==> config.mk <==
export PLATFORM = asap7
export DESIGN_NAME = mul_accumulate
export DESIGN_NICKNAME = d
export VERILOG_FILES = /design/src/rtl/mul_accumulate.sv
export SDC_FILE = /design/constraint.sdc
export NUM_CORES = 1
export LEC_CHECK = 0
export ABC_AREA = 1
export BUFFER_PORTS_ARGS = -buffer_cell BUFx2_ASAP7_75t_R
export CAP_MARGIN = 10
export CORE_MARGIN = 1.5
export CORE_UTILIZATION = 55
export CORNER = TC
export DETAILED_ROUTE_END_ITERATION = 12
export PLACE_DENSITY = 0.84
export SYNTH_ARGS = -nofsm -noshare
export SYNTH_HDL_FRONTEND = slang
export SYNTH_SLANG_ARGS = --single-unit
==> constraint.sdc <==
# times in ps, capacitances in fF
create_clock -name clk -period 1070 [get_ports clk]
set_input_delay 160.5 -clock clk [delete_from_list [all_inputs] [get_ports clk]]
set_output_delay 160.5 -clock clk [all_outputs]
set_load 3 [all_outputs]
==> src/rtl/mul_accumulate.sv <==
// Accumulates a stream of unsigned products into groups closed by in_last and queues
// {sum, count, overflow} per group in a 2-entry result FIFO. Optional macro: MUL_ACCUMULATE_SAT_EN.
module mul_accumulate #(
   parameter int W     = 64,
   parameter int CNT_W = 16
) (
   input  logic             clk,
   input  logic             reset,
   input  logic             in_valid,
   input  logic [W-1:0]     in_product,
   input  logic             in_last,
   output logic             out_valid,
   input  logic             out_ready,
   output logic [W-1:0]     out_sum,
   output logic [CNT_W-1:0] out_count,
   output logic             out_ovf,
   output logic             err_drop
);

   typedef enum logic {IDLE = 1'b0, ACCUM = 1'b1} state_t;

   localparam logic [CNT_W-1:0] CNT_MAX = {CNT_W{1'b1}};

   state_t           state, state_nxt;
   logic [W-1:0]     acc, acc_nxt;
   logic [CNT_W-1:0] cnt, cnt_nxt;
   logic             ovf, ovf_nxt;
   logic [W:0]       sum_ext;
   logic             first, push, pop, full, push_ok;

   logic [W-1:0]     sum_mem [2];
   logic [CNT_W-1:0] cnt_mem [2];
   logic             ovf_mem [2];
   logic             rd_ptr, wr_ptr;
   logic [1:0]       level;

   // State register plus the group datapath registers it qualifies
   always_ff @(posedge clk) begin
      if (!reset) begin
         state <= IDLE;
         acc   <= '0;
         cnt   <= '0;
         ovf   <= 1'b0;
      end else begin
         state <= state_nxt;
         if (in_valid) begin
            acc <= in_last ? '0   : acc_nxt;
            cnt <= in_last ? '0   : cnt_nxt;
            ovf <= in_last ? 1'b0 : ovf_nxt;
         end
      end
   end

   always_comb begin
      state_nxt = state;
      if (in_valid)
         state_nxt = in_last ? IDLE : ACCUM;
   end

   always_comb begin
      first   = (state == IDLE);
      push    = in_valid & in_last;
      sum_ext = {1'b0, (first ? {W{1'b0}} : acc)} + {1'b0, in_product};
      ovf_nxt = (first ? 1'b0 : ovf) | sum_ext[W];
`ifdef MUL_ACCUMULATE_SAT_EN
      // Once the group has carried out, pin the sum at all-ones until it closes
      acc_nxt = ovf_nxt ? {W{1'b1}} : sum_ext[W-1:0];
`else
      acc_nxt = sum_ext[W-1:0];
`endif
      if (first)               cnt_nxt = {{(CNT_W-1){1'b0}}, 1'b1};
      else if (cnt == CNT_MAX) cnt_nxt = cnt;
      else                     cnt_nxt = cnt + {{(CNT_W-1){1'b0}}, 1'b1};
   end

   assign out_valid = (level != 2'd0);
   assign pop       = out_valid & out_ready;
   assign full      = (level == 2'd2);
   // A pop frees the slot in the same edge, so a full FIFO still takes the push
   assign push_ok   = push & (!full | pop);

   always_ff @(posedge clk) begin
      if (!reset) begin
         for (int i = 0; i < 2; i++) begin
            sum_mem[i] <= '0;
            cnt_mem[i] <= '0;
            ovf_mem[i] <= 1'b0;
         end
         rd_ptr   <= 1'b0;
         wr_ptr   <= 1'b0;
         level    <= 2'd0;
         err_drop <= 1'b0;
      end else begin
         if (push_ok) begin
            sum_mem[wr_ptr] <= acc_nxt;
            cnt_mem[wr_ptr] <= cnt_nxt;
            ovf_mem[wr_ptr] <= ovf_nxt;
            wr_ptr          <= ~wr_ptr;
         end
         if (pop)
            rd_ptr <= ~rd_ptr;
         level <= level + {1'b0, push_ok} - {1'b0, pop};
         if (push & full & !pop)
            err_drop <= 1'b1;
      end
   end

   assign out_sum   = sum_mem[rd_ptr];
   assign out_count = cnt_mem[rd_ptr];
   assign out_ovf   = ovf_mem[rd_ptr];

endmodule

==> metrics.txt, run 1 <==
outcome complete, but fails checks; violations in the final reports max-slew violations; setup fix buffers added after clock tree synthesis 0; start-to-end type of the worst setup path register to register; proportion of synthesized flip-flops having asynchronous set or reset 0%; type of element capturing the critical path register; average cell area after synthesis about 0.12 um2; final layout net count 2,617; startpoint type of the worst setup path register; final wirelength 6630 um; combinational share of power a little over a fifth; unrepaired setup endpoints after global routing no; slack of the worst reg-to-reg path around 380 ps; total die area about 670 um2; top cell types by occurrence after synthesis 372 x INVx1, 321 x NOR2x1, 250 x DFFHQNx1, 216 x AOI21x1; tightest slew margin relative to the limit -1.37%; standard-cell row count 84; number of DRC markers after the initial detailed-route iteration 345; num ports 152; Power Density 2130 mW/mm2; count of cells resized by post-cts repair 0; Wirelength per Cell 2.43 um; total CTS buffers 15; internal power component 440 uW; pin count of the biggest net entering global routing 87; max-slew violation total from the final report 16; number of storage elements in the synthesis netlist 250; peak clock frequency supported by timing 1450 MHz; post-synth design cell area around 290 um2; drt first pass iters 4; min cycle time layout 692 ps; largest voltage drop on the vdd net around 1700 uV; buffers added on ports 151; core area 518 um2; biggest area consumer among synthesized cells DFFHQNx1; clock network power share 32.6%; synthesized instance count 2,457; clock tree from TritonCTS built; Sinks on Clock Net 250; area share of the largest cell type after synthesis 25.3%; hold violation count in the final report 0; post-route clock skew between 9 and 10 ps; wire length of the first global-routing pass 10,200 um; total negative setup slack 0 ps; Design Power 644 uW; Initial Utilization 55.5%; core utilization of the finished layout ~58%; clock insertion delay at the later pin of the skew report 89 ps; Bufs on Longest Clock Path 3; number of unique standard cell types used by synthesis 43; type of the most critical hold path register to register; portion of the post-synthesis area used by sequential elements 25.3%; post-DR vias/cell 7.55; vias in the first global route 18,900; switching power of the nets 204 uW; placed wire-length estimate after detailed placement between 5000 and 6000 um; switching fraction of total power a little under a third; synthesis-to-finish area growth 5.14%; synth warn 1; total overflow reported by the global router 0; portion of the clock cycle consumed by the worst path in the final layout 64.7%; GRT Util Overall 11.7%; top post-synthesis cells by area DFFHQNx1 25%, NOR2x1 9.8%, AOI21x1 8.8%; crit-path max FO 37; layout cell share with drive strength beyond 1 24.0%; H-Tree Depth 1; Main synth FF type DFFHQNx1; DIE HEIGHT 25.9 um; remaining number of nets flagged by the antenna check after routing 0; root buffer selected by CTS BUFx8; Lkg Pwr 0.267 uW; Post-CTS Hold Buffers 0; worst endpoint required time 1135 ps; routability congestion estimate from global placement 0.637; Die X-Extent 25.9 um; clock-pin slew on the worst setup and hold paths roughly 17 ps; max-cap viol count 0; via count of the routed design 20,600; Syn Nets 2,527; data arrival at the endpoint of the critical path 757 ps; number of endpoints failing setup at the final stage 0; most instantiated library cell after synthesis INVx1; diodes inserted 0; Sequential Power Share 46.6%; DRC Markers 0; Tightest Pin Transition roughly 320 ps
## stage by stage
stage	worst slack, ps	std cells	area [um2]	hold slack, ps
final	378	2723	303	51.9
after floorplan	584	2457	288	50.2
after detailed placement	344	2698	296	51.9
after global placement	357	2698	296	51.6
after global routing	369	2723	303	52.7
after CTS	429	2723	303	51.9
## worst paths after layout
path	from	to	cells past startpoint
setup / recovery	state	sum_mem[0][36]	14
hold / removal	sum_mem[0][37]	sum_mem[0][37]	1
setup reg to reg	state	sum_mem[0][36]	14
hold reg to reg	sum_mem[0][37]	sum_mem[0][37]	1
## power groups by stage
stage | Combinational, uW | Clock (uW) | Sequential [uW]
floorplan | 114 | 0 | 306
global placement | 132 | 0 | 310
detailed placement | 133 | 0 | 310
CTS | 134 | 210 | 301
global route | 139 | 218 | 300
finish | 134 | 210 | 300
## cells in the final DEF, fill, tap and decap left out, drive strengths merged
cell,count
OA211,2
OR2,33
FA,1
NAND2,256
DFFHQN,250
NAND3,17
OA21,54
AOI211,7
XOR2,65
NOR3,5
AND2,68
NOR2,407
AO21,134
OAI21,215
OR3,25
CKINVDC,1
AND4,1
BUF,182
AO32,16
OR4,1
INV,411
XNOR2,37
AO22,32
AO211,1
OAI22,81
AOI21,216
AND3,37
## routing by layer
metal	global-route usage (%)	vias to the layer above	wire (um)
M1	-	8045	-
M2	26.3	11100	2250
M3	25.4	1268	3390
M4	2.66	141	811
M5	2.14	2	181
M6	0	0	0
M7	0	-	0
## critical path, stage by stage (launching register included)
cell and delay, ps:
DFFHQNx3 141, BUFx3 119, NOR2x2 44, NAND2x2 32
INVx1 15, AOI21x1 21, OAI21x1 27, NAND2x2 25
INVx1 14, OAI21x1 22, OAI21x1 29, AO21x1 32
XOR2x2 40, INVx1 18, OAI22x1 14
## flip-flops by register name, summed over array words and instances, names as in the netlist, named ones only
register and count:
ovf_mem 2, rd_ptr 1, cnt_mem 32, cnt 16, state 1, sum_mem 128, wr_ptr 1, err_drop 1
level 2, acc 64, ovf 1
## area by class of cell
cell class | instances | area (um2)
Clock buffer | 18 | 5.00
Clock inverter | 7 | 1.08
Fill cell | 2579 | 216
Inverter | 405 | 18.4
Multi-Input combinational cell | 1711 | 188
Sequential cell | 250 | 73.0
Tap cell | 168 | 4.90
Timing Repair Buffer | 164 | 12.3
## logic make-up (layout without fill, tap and decap cells)
logic type	count (synthesis)	after routing	share of synthesized area, %
buf+inv	496	594	9.35
flops	250	250	25.3
fa+ha+maj	1	1	0.0709
compound gates	758	758	30.3
simple gates	850	850	29.2
xor+xnor	102	102	5.73
Note: power is estimated with default switching activity, not from simulation.
==> inputs of run 2 (changes only) <==
- clock period: 1070 -> 686 ps (I/O delays scaled with it)
==> run 2 against run 1 <==
Effect of this change:
- the flow now finishes without violations
- first-iteration DRC count fell by 6.7%
- sequential cell count is the same
- fmax is 28% higher
- global-route usage increased by 0.14 points
- critical path depth unchanged
- clock skew grew 0.53 ps
- combinational power is 58% higher
- largest cell class unchanged
==> metrics.txt, run 2 (synthesized netlist as in run 1, its figures left out) <==
start-to-end type of the worst setup path register to register; Largest Register sum_mem; clock tree from TritonCTS built; type of element capturing the critical path register; standard-cell row count 84; Power Density 3450 mW/mm2; number of flip-flops in the largest register 128; reg-to-reg startpoint state; Critical path origin state; type of the most critical hold path register to register; DRC Markers 0; final non-filler cell area 305 um2; routability congestion estimate from global placement about 0.67; total die area 669 um2; Initial Utilization 55.5%; core area just over 500 um2; total CTS buffers 16; via count of the routed design 20,800; post-route clock skew 10.2 ps; fill cell count between 2,000 and 3,000; M4 WL post-DR between 800 and 900 um; M3 wire length 3360 um; count of cells resized by post-cts repair 0; Placed Area 297 um2; vias in the first global route 19,300; number of placed cells counting well taps 2,705; synthesis-to-finish area growth 5.85%; max-slew violation total from the final report 0; pin count of the biggest net entering global routing 61; Die X-Extent 25.9 um; peak clock frequency supported by timing ~1800 MHz; buffers added on ports 151; area occupied by multi-input gates around 190 um2; portion of the clock cycle consumed by the worst path in the final layout between 70% and 80%; final wirelength approximately 6700 um; top library cells by usage in the layout, fill and taps aside 367 x INVx1, 321 x NOR2x1, 248 x DFFHQNx1, 216 x AOI21x1; total overflow reported by the global router 0; H-Tree Depth 1; Post-CTS Hold Buffers 0; hold violation count in the final report 0; remaining number of nets flagged by the antenna check after routing 0; tightest slew margin relative to the limit 41.5%; startpoint type of the worst setup path register; slack of the worst reg-to-reg path 145 ps; Lkg Pwr around 0.27 uW; total negative setup slack 0 ps; num ports 152; clock-pin slew on the worst setup and hold paths 17 ps; min cycle time layout between 500 and 600 ps; number of DRC markers after the initial detailed-route iteration 322; Wirelength per Cell 2.44 um; data arrival at the endpoint of the critical path around 600 ps; final layout net count between 2,000 and 3,000; placed wire-length estimate after detailed placement 5400 um; setup fix buffers added after clock tree synthesis 0; most frequent standard cell in the layout excluding fill and tap cells INVx1; Tightest Pin Transition 187 ps; Final Hold Slack 51.7 ps; count of non-filler cells in the finished layout 2,733; DIE HEIGHT 25.9 um; number of cells traversed by the worst register-to-register path 14; post-DR vias/cell 7.61; M2 Routed Length 2270 um; max-cap viol count 0; outcome complete, no violations; area used by sequential logic in the layout approximately 73 um2; Bufs on Longest Clock Path 3; number of endpoints failing setup at the final stage 0; wire length of the first global-routing pass around 10,000 um; layout cell share with drive strength beyond 1 24.2%; clock insertion delay at the later pin of the skew report about 90 ps; diodes inserted 0; largest voltage drop on the vdd net 1850 uV; drt first pass iters 5; biggest registers after layout sum_mem: 128 flops, acc: 64 flops, cnt_mem: 32 flops; crit-path max FO 46; Critical R2R Capture sum_mem[1][43]; Sinks on Clock Net 250; worst endpoint required time 749 ps; unrepaired setup endpoints after global routing no; core utilization of the finished layout approximately three fifths; last element of the critical path sum_mem[1][43]; root buffer selected by CTS BUFx8; GRT Util Overall between 10% and 20%
-- run 2: changes by cell type in the layout (fill, tap and decap cells not counted), moves of 2 or more --
cell | before | now
BUFx6f | 2 | 6
BUFx3 | 11 | 14
INVx8 | 3 | 0
BUFx10 | 0 | 2
BUFx16f | 12 | 14
-- run 2: worst min-delay path by stage --
stage	start	to	slack [ps]	depth (start not counted)
after global routing	out_ready	register	52	3
after detailed placement	sum_mem[0][41]	sum_mem[0][41]	52	1
final	sum_mem[0][41]	sum_mem[0][41]	52	1
after global placement	sum_mem[0][41]	sum_mem[0][41]	52	1
after CTS	sum_mem[0][42]	sum_mem[0][42]	52	1
after floorplan	sum_mem[0][37]	sum_mem[0][37]	50	1
-- run 2: layout make-up --
class / instances / share of cell area (%)
Multi-Input combinational cell: 1711 / 61.7
Inverter: 405 / 6.04
Clock buffer: 24 / 2.15
Timing Repair Buffer: 171 / 4.30
Tap cell: 168 / 1.61
Sequential cell: 250 / 24.0
Clock inverter: 4 / 0.230
-- run 2: worst max-delay path, cell delays in order, from the launching register on --
cell and delay (ps):
DFFHQNx3 85, BUFx6f 69, NOR2x1 60, XOR2x2 50
AND2x4 26, NAND2x2 14, INVx1 15, NAND2x1 18
INVx1 20, NAND2x1 22, AOI21x1 18, NOR2x1 23
AND2x2 29, NOR2x1 18, OAI22x1 15
-- run 2: routing by layer --
metal	vias to the layer above	GRT usage [%]	part of all wire, %
M3	1274	25.3	50
M1	8061	-	-
M7	-	0	0
M5	2	2.75	3.5
M6	0	0	0
M4	175	2.98	12
M2	11300	26.4	34
-- run 2: through the flow --
step | total power (uW) | setup slack (ps)
after floorplan | 656 | 227
after global placement | 690 | 179
after detailed placement | 692 | 173
after CTS | 1050 | 165
after global routing | 1070 | 138
final | 1050 | 145
-- run 2: power by group --
| group | switching (uW) | internal (uW) | leakage (uW) |
|---|---|---|---|
| registers | 13.2 | 453 | 0.0555 |
| logic | 140 | 71.6 | 0.204 |
| clock network | 165 | 206 | 0.0108 |
